### src/rtl/i2s_pkg.sv
// Shared FSM state, channel and default-width definitions for the I2S receiver.
package i2s_pkg;

    localparam int DATA_BITS_DEF = 24;
    localparam int CNT_BITS_DEF  = 6;

    typedef enum logic [1:0] {
        IDLE  = 2'd0,
        LEFT  = 2'd1,
        RIGHT = 2'd2
    } state_t;

    typedef enum logic {
        CH_LEFT  = 1'b0,
        CH_RIGHT = 1'b1
    } chan_t;

endpackage

### src/rtl/sync_ff.sv
// Two-flop synchronizer for asynchronous inputs; both stages clear to 0 on reset.
module sync_ff #(
    parameter int WIDTH = 1
) (
    input  logic             clk,
    input  logic             rst,
    input  logic [WIDTH-1:0] d,
    output logic [WIDTH-1:0] q
);

    logic [WIDTH-1:0] meta;

    always_ff @(posedge clk or negedge rst) begin
        if (!rst) begin
            meta <= '0;
            q    <= '0;
        end else begin
            meta <= d;
            q    <= meta;
        end
    end

endmodule

### src/rtl/i2s_rx.sv
// I2S receiver: synchronizes sclk/lrclk/sdata, deserializes stereo slots, emits MSB-aligned pairs.
// Define I2S_RX_FRAME_ERR_EN to build the left/right slot-length check that drives frame_err.
module i2s_rx
    import i2s_pkg::*;
#(
    parameter int DATA_BITS = DATA_BITS_DEF,
    parameter int CNT_BITS  = CNT_BITS_DEF
) (
    input  logic                        clk,
    input  logic                        rst,
    input  logic                        i2s_sclk,
    input  logic                        i2s_lrclk,
    input  logic                        i2s_sdata,
    output logic signed [DATA_BITS-1:0] left_out,
    output logic signed [DATA_BITS-1:0] right_out,
    output logic                        sample_valid,
    output logic                        frame_err
);

    localparam logic [CNT_BITS-1:0]  CNT_MAX = '1;
    localparam logic [DATA_BITS-1:0] MSB_POS = {1'b1, {(DATA_BITS-1){1'b0}}};

    function automatic logic [CNT_BITS-1:0] sat_inc(input logic [CNT_BITS-1:0] c);
        return (c == CNT_MAX) ? c : c + CNT_BITS'(1);
    endfunction

    // Stage p0: synchronized pins and sclk rising-edge strobe
    logic [2:0] sync_p0;
    logic       sclk_d_p0;
    logic       edge_p0;

    sync_ff #(.WIDTH(3)) u_sync (
        .clk (clk),
        .rst (rst),
        .d   ({i2s_sclk, i2s_lrclk, i2s_sdata}),
        .q   (sync_p0)
    );

    always_ff @(posedge clk or negedge rst) begin
        if (!rst) sclk_d_p0 <= 1'b0;
        else      sclk_d_p0 <= sync_p0[2];
    end

    assign edge_p0 = sync_p0[2] & ~sclk_d_p0;

    // Stage p1: lrclk/sdata sampled on the sclk edge, boundary classification
    logic vld_p1, lr_p1, sd_p1, lr_prev;
    logic bnd_fall, bnd_rise, data_p1;

    always_ff @(posedge clk or negedge rst) begin
        if (!rst) begin
            vld_p1  <= 1'b0;
            lr_p1   <= 1'b0;
            sd_p1   <= 1'b0;
            lr_prev <= 1'b0;
        end else begin
            vld_p1 <= edge_p0;
            if (edge_p0) begin
                lr_p1 <= sync_p0[1];
                sd_p1 <= sync_p0[0];
            end
            if (vld_p1) lr_prev <= lr_p1;
        end
    end

    // A boundary edge carries the previous slot's delay bit, so it never shifts data.
    assign bnd_fall = vld_p1 &  lr_prev & ~lr_p1;
    assign bnd_rise = vld_p1 & ~lr_prev &  lr_p1;
    assign data_p1  = vld_p1 & (lr_prev == lr_p1);

    state_t state, state_nx;
    logic   left_done, pair_done;

    always_ff @(posedge clk or negedge rst) begin
        if (!rst) state <= IDLE;
        else      state <= state_nx;
    end

    always_comb begin
        state_nx  = state;
        left_done = 1'b0;
        pair_done = 1'b0;
        case (state)
            IDLE:    if (bnd_fall) state_nx = LEFT;
            LEFT:    if (bnd_rise) begin
                         state_nx  = RIGHT;
                         left_done = 1'b1;
                     end
            RIGHT:   if (bnd_fall) begin
                         state_nx  = LEFT;
                         pair_done = 1'b1;
                     end
            default: state_nx = IDLE;
        endcase
    end

    // Stage p2: slot deserializer, left holding register and output pair
    logic [DATA_BITS-1:0]        slot_sr;
    logic [DATA_BITS-1:0]        slot_pos;
    logic [CNT_BITS-1:0]         bit_cnt;
    logic signed [DATA_BITS-1:0] hold;

    // slot_pos walks a one-hot from the MSB down, giving left alignment and dropping excess bits.
    always_ff @(posedge clk or negedge rst) begin
        if (!rst) begin
            slot_sr      <= '0;
            slot_pos     <= '0;
            bit_cnt      <= '0;
            hold         <= '0;
            left_out     <= '0;
            right_out    <= '0;
            sample_valid <= 1'b0;
        end else begin
            sample_valid <= pair_done;
            if (bnd_fall || bnd_rise) begin
                slot_sr  <= '0;
                slot_pos <= MSB_POS;
                bit_cnt  <= '0;
            end else if (data_p1 && state != IDLE) begin
                if (sd_p1) slot_sr <= slot_sr | slot_pos;
                slot_pos <= slot_pos >> 1;
                bit_cnt  <= sat_inc(bit_cnt);
            end
            if (left_done) hold <= slot_sr;
            if (pair_done) begin
                left_out  <= hold;
                right_out <= slot_sr;
            end
        end
    end

`ifdef I2S_RX_FRAME_ERR_EN
    logic [CNT_BITS-1:0] left_len;

    always_ff @(posedge clk or negedge rst) begin
        if (!rst) begin
            left_len  <= '0;
            frame_err <= 1'b0;
        end else begin
            if (left_done) left_len <= bit_cnt;
            if (pair_done && (left_len != bit_cnt || left_len == CNT_MAX || bit_cnt == CNT_MAX))
                frame_err <= 1'b1;
        end
    end
`else
    assign frame_err = 1'b0;
`endif

endmodule

### config.mk
export PLATFORM = asap7
export DESIGN_NAME = i2s_rx
export DESIGN_NICKNAME = d
export VERILOG_FILES = /design/src/rtl/i2s_pkg.sv /design/src/rtl/sync_ff.sv /design/src/rtl/i2s_rx.sv
export SDC_FILE = /design/constraint.sdc
export NUM_CORES = 1
export LEC_CHECK = 0
export BUFFER_PORTS_ARGS = -buffer_cell BUFx4_ASAP7_75t_R
export CAP_MARGIN = 20
export CORE_UTILIZATION = 50
export CORNER = TC
export DETAILED_ROUTE_END_ITERATION = 7
export GPL_ROUTABILITY_DRIVEN = 0
export GPL_TIMING_DRIVEN = 0
export PLACE_DENSITY = 0.73
export SETUP_SLACK_MARGIN = 10.0
export SLEW_MARGIN = 15
export SYNTH_ARGS = -nofsm -noshare
export SYNTH_HDL_FRONTEND = slang
export SYNTH_SLANG_ARGS = --single-unit
### constraint.sdc
# times in ps, capacitances in fF
create_clock -name clk -period 550 [get_ports clk]
set_input_delay 27.5 -clock clk [delete_from_list [all_inputs] [get_ports clk]]
set_output_delay 27.5 -clock clk [all_outputs]
set_load 3 [all_outputs]
## Yosys cells after proc, flatten, opt, wreduce, memory -nomap -nowiden

Index checks and enable logic that the tools add are counted.
Widths: inputs -> output; s select.

| word-level totals | value |
|---|---|
| output and inout bits | 50 |
| bits of input ports | 5 |
| flip-flop bits (word level) | 134 |

| operators by class | value |
|---|---|
| multiplexer cells | 12 |
| bitwise operators | 10 |
| reductions and logical operators | 9 |
| eq/ne operators | 5 |

Operator list:

| cell | count |
|---|---|
| $mux 24 | 5 |
| $or 24x24->24 | 1 |
| $and 1x1->1 | 6 |
| $reduce_bool 2->1 | 3 |
| $mux 1 | 4 |
| $mux 2 | 2 |
| $pmux 2 s2 | 1 |
| $reduce_and 2->1 | 2 |
| $not 1->1 | 3 |
| $eq 2x1->1 const B | 1 |
| $eq 2x2->1 const B | 1 |
| $logic_not 2->1 | 1 |
| $ne 2x1->1 const B | 1 |
| $ne 2x2->1 const B | 1 |
| $reduce_or 2->1 | 1 |
| $eq 1x1->1 | 1 |
| $logic_and 1x1->1 | 1 |
| $logic_or 1x1->1 | 1 |

## Logic depth before layout (Yosys ltp)

Gate-level depths: netlist of the first run.

| depth | value |
|---|---|
| word-level depth | 6 |
| gate-level depth with buffers | 7 |

## Cells and area by module

Synthesis of the first run repeated with hierarchy kept, for this count alone.

| unflattened totals | value |
|---|---|
| cells, all modules | 467 |
| area total of the unflattened synthesis | 81.415 µm² |

By module, submodules not included:

| module | sequential area each (µm²) | instances | cells an instance | area an instance (µm²) |
|---|---|---|---|---|
| i2s_rx | 48.522 | 1 | 454 | 78.659 |
| sync_ff | 2.274 | 1 | 13 | 2.756 |

## Worst setup path before layout of the first run

Ideal clock, no wire load.

| timing | value |
|---|---|
| path type | register -> register |
| from | register lr_prev |
| to | register slot_pos[22] |
| data required time | 522.6 ps |
| buffers on the path | 2 |
| setup time | 27.4 ps |
| stages on the path, launching flop included | 7 |
| period minus slack after synthesis | 242.1 ps |
| slack | 307.9 ps |
| arrival | 214.6 ps |
| cells stage by stage | DFFASRHQNx1 -> XNOR2x1 -> INVx1 -> OR2x2 -> BUFx4f -> BUFx3 -> OAI22x1 |

| between the ends | value |
|---|---|
| word-level cells in the longest chain between the ends | 5 |

RTL lines:

| element | line | RTL |
|---|---|---|
| start: declaration | i2s_rx.sv:47 | `logic vld_p1, lr_p1, sd_p1, lr_prev;` |
| start signal: assignment | i2s_rx.sv:62 | `if (vld_p1) lr_prev <= lr_p1;` |
| $not 1->1 | i2s_rx.sv:68 | `assign bnd_rise = vld_p1 & ~lr_prev & lr_p1;` |
| $and 1x1->1 (2 in series) | i2s_rx.sv:68 |  |
| $logic_or 1x1->1 | i2s_rx.sv:115 | `if (bnd_fall \|\| bnd_rise) begin` |
| $mux 24 or $reduce_bool 2->1 (tied branches) | - |  |
| end signal: assignment | i2s_rx.sv:121 | `slot_pos <= slot_pos >> 1;` |
| end: declaration | i2s_rx.sv:99 | `logic [DATA_BITS-1:0] slot_pos;` |

Parallel ways exist; a longest one is shown, timed or not.
A chain may end at the register's enable or synchronous reset.

## Worst setup path after layout of the first run

| timing | value |
|---|---|
| from | register state[1] |
| to | register left_out[22] |

| between the ends | value |
|---|---|
| word-level cells in the longest chain between the ends | 2 |

RTL lines:

| element | line | RTL |
|---|---|---|
| start: declaration | i2s_rx.sv:71 | `state_t state, state_nx;` |
| start signal: assignment | i2s_rx.sv:76 | `else state <= state_nx;` |
| $eq 2x2->1 | i2s_rx.sv:83 | `case (state)` |
| $mux 1 | i2s_rx.sv:83 |  |
| end signal: assignment | i2s_rx.sv:126 | `left_out <= hold;` |
| end: declaration | i2s_rx.sv:14 | `output logic signed [DATA_BITS-1:0] left_out,` |

No other way between the ends.

==> results of run 1 <==
-- cell usage in the layout (no fill, tap or decap) --
cell type / instances
AOI21x1: 26
AND4x1: 1
BUFx8: 3
OAI22x1: 23
AO32x1: 1
BUFx3: 10
DFFASRHQNx1: 134
BUFx4: 54
NAND2x1: 51
INVx1: 61
TIELOx1: 1
TIEHIx1: 134
XNOR2x1: 1
INVx3: 1
NOR2x1: 26
AO21x1: 4
AND2x2: 24
AND5x2: 1
BUFx6f: 5
AND3x1: 5
OA21x2: 74
BUFx4f: 4
INVx2: 1
BUFx2: 27
BUFx10: 19
BUFx24: 2
OR2x2: 2
NOR2x2: 1
OA211x2: 1
-- worst max path at each step --
stage | startpoint | endpoint | cells past startpoint
global placement | lr_prev$_DFFE_PN0P_ | right_out[0]$_DFFE_PN0P_ | 5
detailed placement | lr_prev$_DFFE_PN0P_ | left_out[20]$_DFFE_PN0P_ | 5
floorplan | lr_prev$_DFFE_PN0P_ | slot_pos[22]$_DFFE_PN0P_ | 6
CTS | lr_prev$_DFFE_PN0P_ | left_out[22]$_DFFE_PN0P_ | 5
global route | state[1]$_DFFE_PN0P_ | right_out[0]$_DFFE_PN0P_ | 5
finish | state[1]$_DFFE_PN0P_ | left_out[22]$_DFFE_PN0P_ | 5
-- through the flow --
step	setup slack, ps	instances
final	281	789
after global routing	273	789
after CTS	282	789
after detailed placement	287	745
after global placement	290	743
after floorplan	308	598
-- where the power goes --
part | internal [mW] | switching, mW
Clock | 0.180 | 0.104
Combinational | 0.0585 | 0.0642
Sequential | 0.268 | 0.0397
Total | 0.506 | 0.208
-- routing by layer --
layer	up-vias	wire length (µm)	global-route usage
M1	1784	-	-
M2	2649	480	0.172
M3	225	666	0.158
M4	51	104	0.0258
M5	0	43	0.0290
M6	0	0	0
M7	-	0	0
-- kinds of logic (layout without fill, tap and decap cells) --
logic type / after synthesis / count (layout) / share of synthesized area
AOI/OAI and AO/OA: 129 / 129 / 0.180
xor gates and xnor gates: 1 / 1 / 0.00216
buffers and inverters: 88 / 187 / 0.0656
DFF: 134 / 134 / 0.628
other: 2 / 135 / 0.00108
and+or+nand+nor: 111 / 111 / 0.123
-- worst min-delay path, stage by stage --
cell   delay [ps]
BUFx2          15
BUFx2          17
BUFx4          24
BUFx2          18
-- synth_stat cells (all sizes together) --
cell | n | area share
DFFASRHQN | 134 | 0.63
OR2 | 2 | 0.0022
AND4 | 1 | 0.0013
OA21 | 74 | 0.093
XNOR2 | 1 | 0.0022
AND5 | 1 | 0.0036
TIELO | 1 | 0.00054
OAI22 | 23 | 0.041
AO32 | 1 | 0.0014
AOI21 | 26 | 0.037
BUF | 26 | 0.032
AO21 | 4 | 0.0043
AND3 | 5 | 0.0054
NOR2 | 27 | 0.030
OA211 | 1 | 0.0014
NAND2 | 51 | 0.055
AND2 | 24 | 0.026
TIEHI | 1 | 0.00054
INV | 62 | 0.034
-- flip-flops by register name, summed over array words and instances (netlist names) --
register	count
lr_prev	1
u_sync.q	3
sclk_d_p0	1
lr_p1	1
right_out	24
slot_sr	24
sample_valid	1
u_sync.meta	3
hold	24
slot_pos	24
state	2
vld_p1	1
left_out	24
sd_p1	1
-- layout make-up --
| class | count | share of cell area |
|---|---|---|
| repair buffers | 68 | 0.0711 |
| plain buffers | 26 | 0.0254 |
| tie cells | 135 | 0.0581 |
| clock buffers | 30 | 0.0493 |
| well taps | 92 | 0.0264 |
| flip-flops and latches | 134 | 0.500 |
| inverters | 62 | 0.0268 |
| clock inverters | 1 | 0.000717 |
| multi-input cells | 241 | 0.243 |
==> key figures, run 1 <==
Clock tree
  • CTS sink cnt: 134
  • Clock Pin Slew Worst Setup and Hold Paths: 14 ps
  • CTS tree: done
  • Post-CTS Setup Inserts: 0
  • H-tree Lvls: 4
  • Count of cells resized by post-cts repair: 0
  • Clock Latency Late Sink: 82 ps
  • Root Driver: BUFx4
  • Cts bufs inserted: 17
  • Worst-case clock buffer depth: 2
  • Hold bufs inserted after CTS: 13

STA
  • Setup TNS: 0 ps
  • Hold WS: 5.37 ps
  • Worst slew margin: 0.500
  • Clock Skew: 4.99 ps
  • Final Hold Fails: 0
  • Setup Viol. Count Final: 0
  • Period utilization: 0.490
  • Post-route minimum period: 269 ps
  • Highest clock rate: 3.71 GHz
  • Slew Viols, Final: 0
  • RSZ-0062 raised after global routing: no
  • Worst Max-Slew Pin Slew: 160 ps

Critical path
  • CP cell instances: INVx1 > AND5x2 > BUFx6f > BUFx4f > OA21x2
  • Max incr delay on CP: 79 ps
  • Critical Path RT: 612 ps
  • Critical path class: flip-flop to flip-flop
  • CP endpoint kind: flip-flop
  • CP top delay family: buffers and inverters
  • Reg2reg end: left_out[22]$_DFFE_PN0P_
  • CP max-delay cell: DFFASRHQNx1
  • Worst Path Buf+Inv: 3
  • Critical path launch point type: flip-flop
  • Reg2Reg Depth: 5
  • Reg2reg start: state[1]$_DFFE_PN0P_
  • Worst-path maximum fanout: 10
  • CP arrival: 332 ps
  • Reg2Reg Setup Slack: 281 ps

Worst hold path
  • Hold Path Stages: 4
  • HP Start: i2s_sclk
  • Min-delay worst type: input pin to flip-flop
  • Worst Hold Endpoint: u_sync.meta[2]$_DFF_PN0_

Floorplan
  • Row count: 46
  • Initial core utilization: 0.513
  • I/O Pins: 55
  • DIE WIDTH: 14.7 µm
  • Die Ht: 14.7 µm
  • Die area: 217 µm²
  • Core Area: 158 µm²

Job
  • Max cap viols: 0

Drt
  • 1st-pass router iterations: 4
  • Drt drc: 0
  • Routed WL per cell: 1.64 µm
  • DR iter-0 viols: 155
  • Detailed Route WL: 1300 µm
  • Post-DRT Antenna Nets: 0
  • Routed via count: 4,709
  • Vias per cell: 5.97

Synth
  • Mapped Area: 80.9 µm²
  • Distinct cells, synth: 24
  • Synth Register Bits: 134
  • Synthesized instance count: 465
  • Syn Area/Cell: 0.174 µm²
  • Sequential fraction of the synthesis area: 0.628
  • Warnings from Yosys: 1

Layout
  • Nets: 690
  • Share of layout cells above drive strength 1: 0.329
  • Multi-input gate area: 24.7 µm²
  • Area grow syn2layout: 25.7%
  • Final Util: 0.645
  • N_diodes: 0
  • Final instance area: 102 µm²
  • Filler cell count in the final layout: 804
  • Reg area: 50.8 µm²

Pwr
  • Tot Pwr: 0.714 mW
  • LEAKAGE: 80.1 nW
  • Pwr per Cell Area: 7020 mW/mm²
  • Maximum VDD drop: 0.00250 V

Global routing
  • GRT Util Overall: 0.0780
  • First-pass GRT wire length: 2130 µm
  • GRT overflow: 0
  • Vias in the first global route: 4,473
  • Largest net degree at the start of global routing: 51

Place
  • Post-DP Area: 95.7 µm²
  • Dpl hpwl: 972 µm
  • PortBufs: 53

Outcome
  • Run status: finished, final reports clean
(Power assumes the default switching activity.)
==> run 2, diff against run 1 <==
clock period = 260 ps   (was 550 ps; I/O delays follow)
==> run 2 against run 1 <==
  * Global-route usage is 0.12 points higher
  * Power up 110%
  * Core utilization increased by 1.0 points
  * Setup slack worse by 260 ps
  * Critical path depth unchanged
  * Non-clock buffer count up 16
  * Critical path type unchanged
  * Critical endpoint is now right_out[23]$_DFFE_PN0P_
  * Largest cell class unchanged
  * Largest power group unchanged
==> key figures, run 2 (same netlist as run 1, synthesis figures left out) <==
Layout
  • Most frequent cells in the layout: DFFASRHQNx1 (134), TIEHIx1 (134), OA21x2 (74)
  • N_diodes: 0
  • Nets: 706
  • Area grow syn2layout: 27.7%
  • Multi-input gate area: 24.8 µm²
  • Filler cell count in the final layout: 797
  • Share of layout cells above drive strength 1: 0.346
  • Reg area: 50.8 µm²
  • Final Util: 0.655

Drt
  • Post-DRT Antenna Nets: 0
  • Routed WL per cell: 1.64 µm
  • Vias per cell: 6.02
  • Drt drc: 0
  • Routed via count: 4,849
  • 1st-pass router iterations: 3
  • Detailed Route WL: 1320 µm
  • DR iter-0 viols: 159

Pwr
  • Maximum VDD drop: 0.00527 V
  • Tot Pwr: 1.52 mW
  • LEAKAGE: 83.0 nW
  • Pwr per Cell Area: 14,700 mW/mm²

STA
  • Setup TNS: 0 ps
  • Period utilization: 0.937
  • Clock Skew: 5.39 ps
  • Hold WS: 8.03 ps
  • Worst Max-Slew Pin Slew: 160 ps
  • Final Hold Fails: 0
  • Slew Viols, Final: 0
  • Post-route minimum period: 244 ps
  • Highest clock rate: 4.11 GHz
  • Setup Viol. Count Final: 0
  • RSZ-0062 raised after global routing: no
  • Worst slew margin: 0.500
  • Setup WS post-layout: 16.5 ps

Global routing
  • Vias in the first global route: 4,552
  • GRT overflow: 0
  • Largest net degree at the start of global routing: 51
  • First-pass GRT wire length: 2170 µm
  • GRT Util Overall: 0.0791

Outcome
  • Run status: finished, final reports clean

Clock tree
  • Clock Pin Slew Worst Setup and Hold Paths: 14 ps
  • Worst-case clock buffer depth: 2
  • CTS tree: done
  • Clock Latency Late Sink: 83 ps
  • Root Driver: BUFx4
  • CTS sink cnt: 134
  • Cts bufs inserted: 17
  • H-tree Lvls: 4

Floorplan
  • Row count: 46
  • I/O Pins: 55
  • Core Area: 158 µm²
  • Initial core utilization: 0.513
  • Die Ht: 14.7 µm
  • Die area: 217 µm²
  • DIE WIDTH: 14.7 µm

Critical path
  • CP arrival: 306 ps
  • Worst-path maximum fanout: 10
  • CP endpoint kind: flip-flop
  • Critical path launch point type: flip-flop
  • Critical path class: flip-flop to flip-flop
  • Critical Path RT: 322 ps

Place
  • Placement Setup Slack: -2.95 ps
  • PortBufs: 53
  • Dpl hpwl: 972 µm

Job
  • Max cap viols: 0

Worst hold path
  • Min-delay worst type: input pin to flip-flop
-- run 2: repair_timing --
item                       in CTS  in global routing
hold endpoints to repair       42                  0
gates cloned                    0                  0
resized for setup               0                  9
setup buffers                   9                  3
pin swaps                       1                  1
hold buffers                   17                  0
setup endpoints to repair      61                 69
-- run 2: metrics by stage --
step	cell area, µm²	instances
global placement	94.8	743
finish	103	805
floorplan	86.7	598
global route	103	805
CTS	103	802
detailed placement	95.7	745
-- run 2: cell type report --
cell class,instances,area share
flip-flops and latches,134,0.492
multi-input cells,241,0.240
inverters,62,0.0264
clock buffers,30,0.0486
well taps,92,0.0260
clock inverters,1,0.000706
tie cells,135,0.0572
repair buffers,84,0.0830
plain buffers,26,0.0267
-- run 2: path summary, 6_finish.rpt --
check | cells past startpoint | endpoint | startpoint | slack [ps]
worst max-delay path | 5 | right_out[23]$_DFFE_PN0P_ | state[0]$_DFFE_PN0P_ | 16
worst min-delay path | 5 | u_sync.meta[2]$_DFF_PN0_ | i2s_sclk | 8
worst max register to register | 5 | right_out[23]$_DFFE_PN0P_ | state[0]$_DFFE_PN0P_ | 16
worst min register to register | 1 | u_sync.q[2]$_DFF_PN0_ | u_sync.meta[2]$_DFF_PN0_ | 47
max in group asynchronous | 7 | left_out[7]$_DFFE_PN0P_ | rst | 167
min in group asynchronous | 6 | u_sync.q[2]$_DFF_PN0_ | rst | 16
-- run 2: report_power, final --
part,total [mW],switching [mW],internal (mW)
clock,0.601,0.220,0.381
sequential,0.648,0.0818,0.566
combinational,0.272,0.141,0.131
total,1.52,0.442,1.08
-- run 2: critical path, stage by stage, from the launching register on --
cell and delay (ps):
DFFASRHQNx1 67, BUFx3 27, AND5x2 52, BUFx6f 28
BUFx6f 23, OA21x2 24
-- run 2: metal layers --
metal | routed length, µm | part of all wire | GRT usage
M5 | 45 | 0.034 | 0.0290
M4 | 106 | 0.080 | 0.0258
M2 | 480 | 0.36 | 0.173
M6 | 0 | 0 | 0
M3 | 688 | 0.52 | 0.162
M7 | 0 | 0 | 0
==> run 3, diff against run 2 <==
MAX_ROUTING_LAYER = M5   (was default)
==> run 3 against run 2 <==
  * Flip-flop and latch count unchanged
  * Highest routed layer unchanged
  * Combinational power is essentially flat
  * Critical path depth stayed put
  * Sequential share of layout area stayed put
  * Register-to-register slack about the same
  * Count of clock-buffer cells in the layout did not move
==> key figures, run 3 (same netlist as run 1, synthesis figures left out) <==
Outcome
  • Run status: finished, final reports clean

STA
  • Clock Skew: 5.81 ps
  • Highest clock rate: 4.12 GHz
  • Slew Viols, Final: 0
  • Final Hold Fails: 0
  • RSZ-0062 raised after global routing: no
  • Setup TNS: 0 ps
  • Post-route minimum period: 243 ps
  • Period utilization: 0.934
  • Hold WS: 8.00 ps
  • Setup Viol. Count Final: 0
  • Worst slew margin: 0.494
  • Worst Max-Slew Pin Slew: 162 ps

Place
  • PortBufs: 53
  • Placed cells: 745
  • Dpl hpwl: 972 µm

Pwr
  • Tot Pwr: 1.52 mW
  • Maximum VDD drop: 0.00528 V
  • LEAKAGE: 83.0 nW
  • Pwr per Cell Area: 14,700 mW/mm²

Critical path
  • CP arrival: 305 ps
  • Critical Path RT: 322 ps
  • Critical path launch point type: flip-flop
  • Max incr delay on CP: 66 ps
  • Reg2Reg Depth: 5
  • CP cell instances: BUFx3 > AND5x2 > BUFx6f > BUFx6f > OA21x2
  • CP max-delay cell: DFFASRHQNx1
  • Critical path class: flip-flop to flip-flop
  • Worst Path Buf+Inv: 3
  • Reg2reg end: right_out[23]$_DFFE_PN0P_
  • Worst-path maximum fanout: 10
  • Reg2Reg Setup Slack: 17 ps
  • CP endpoint kind: flip-flop
  • Reg2reg start: state[0]$_DFFE_PN0P_
  • Most common cell on crit path: BUFx6f
  • CP top delay family: buffers and inverters

Clock tree
  • CTS tree: done
  • Clock Pin Slew Worst Setup and Hold Paths: 14 ps
  • Cts bufs inserted: 17
  • Root Driver: BUFx4
  • CTS sink cnt: 134
  • H-tree Lvls: 4
  • Clock Latency Late Sink: 84 ps
  • Worst-case clock buffer depth: 2

Drt
  • Top layer in use: M5
  • DR iter-0 viols: 131
  • Wire length on M2: 487 µm
  • Post-DRT Antenna Nets: 0
  • Routed WL per cell: 1.64 µm
  • Routed via count: 4,846
  • DR WL M4: 106 µm
  • Length of routed M3 wiring: 688 µm
  • Vias per cell: 6.02
  • 1st-pass router iterations: 3
  • Detailed Route WL: 1320 µm
  • Drt drc: 0

Layout
  • Non-Filler Instances: 805
  • Final Util: 0.655
  • Area grow syn2layout: 27.7%
  • Share of layout cells above drive strength 1: 0.346
  • Most frequent cells in the layout: DFFASRHQNx1 (134), TIEHIx1 (134), OA21x2 (74)
  • N_diodes: 0
  • Nets: 706

Global routing
  • Vias in the first global route: 4,571
  • GRT Util Overall: 0.103
  • First-pass GRT wire length: 2170 µm
  • Largest net degree at the start of global routing: 51
  • GRT overflow: 0

Worst hold path
  • Min-delay worst type: input pin to flip-flop
  • HP Start: i2s_sclk
  • Hold Path Stages: 5
  • Worst Hold Endpoint: u_sync.meta[2]$_DFF_PN0_

Floorplan
  • Initial core utilization: 0.513
  • Row count: 46
  • DIE WIDTH: 14.7 µm
  • I/O Pins: 55
  • Core Area: 158 µm²
  • Die area: 217 µm²
  • Die Ht: 14.7 µm

Job
  • Max cap viols: 0
run 3: cell counts in the layout (fill, tap and decap cells not counted):
No cell type changed its count.
run 3: layer usage:
| metal | vias up | track usage |
|---|---|---|
| M3 | 220 | 0.161 |
| M2 | 2761 | 0.174 |
| M6 | 0 | - |
| M7 | - | - |
| M5 | 0 | 0.0272 |
| M4 | 49 | 0.0285 |
| M1 | 1816 | - |
run 3: final cells by class:
class	instances	area, µm²
timing repair buffer	84	8.57
multi-input combinational	241	24.8
buffer	26	2.76
clock buffer	30	5.02
inverter	62	2.73
tap	92	2.68
clock inverter	1	0.0729
sequential	134	50.8
fill	797	54.3
tie	135	5.90
run 3: repair_timing:
action / 4_1_cts / 5_1_grt
endpoints found under the hold margin: 42 / 0
hold buffers: 17 / 0
pin swaps: 1 / 1
gates resized for setup: 0 / 9
setup endpoints to repair: 61 / 69
setup buffers: 9 / 3
run 3: tightest hold or removal path: stages:
cell and delay [ps]:
BUFx2 15, BUFx2 17, BUFx2 17, BUFx4 24, BUFx2 18
run 3: metrics by stage:
| stage | cell area (µm²) | setup WS [ps] |
|---|---|---|
| floorplan | 86.7 | 17.9 |
| global placement | 94.8 | 0.312 |
| detailed placement | 95.7 | -3.02 |
| CTS | 103 | 9.24 |
| global route | 103 | 10.4 |
| finish | 103 | 17.1 |
run 3: worst max path at each step:
stage | from | end | slack, ps | depth (start not counted)
3_3_place_gp | lr_prev$_DFFE_PN0P_ | right_out[0]$_DFFE_PN0P_ | 0.3 | 5
3_5_place_dp | lr_prev$_DFFE_PN0P_ | left_out[20]$_DFFE_PN0P_ | -3 | 5
4_1_cts | lr_p1$_DFFE_PN0P_ | hold[20]$_DFFE_PN0P_ | 9 | 6
6_report | state[0]$_DFFE_PN0P_ | right_out[23]$_DFFE_PN0P_ | 17 | 5
5_1_grt | state[0]$_DFFE_PN0P_ | right_out[23]$_DFFE_PN0P_ | 10 | 5
2_1_floorplan | lr_prev$_DFFE_PN0P_ | slot_pos[22]$_DFFE_PN0P_ | 18 | 6
run 3: where the power goes:
group	switching [mW]	leakage, nW	internal, mW
Clock	0.220	7.22	0.381
Combinational	0.141	55.4	0.131
Sequential	0.0819	20.4	0.566
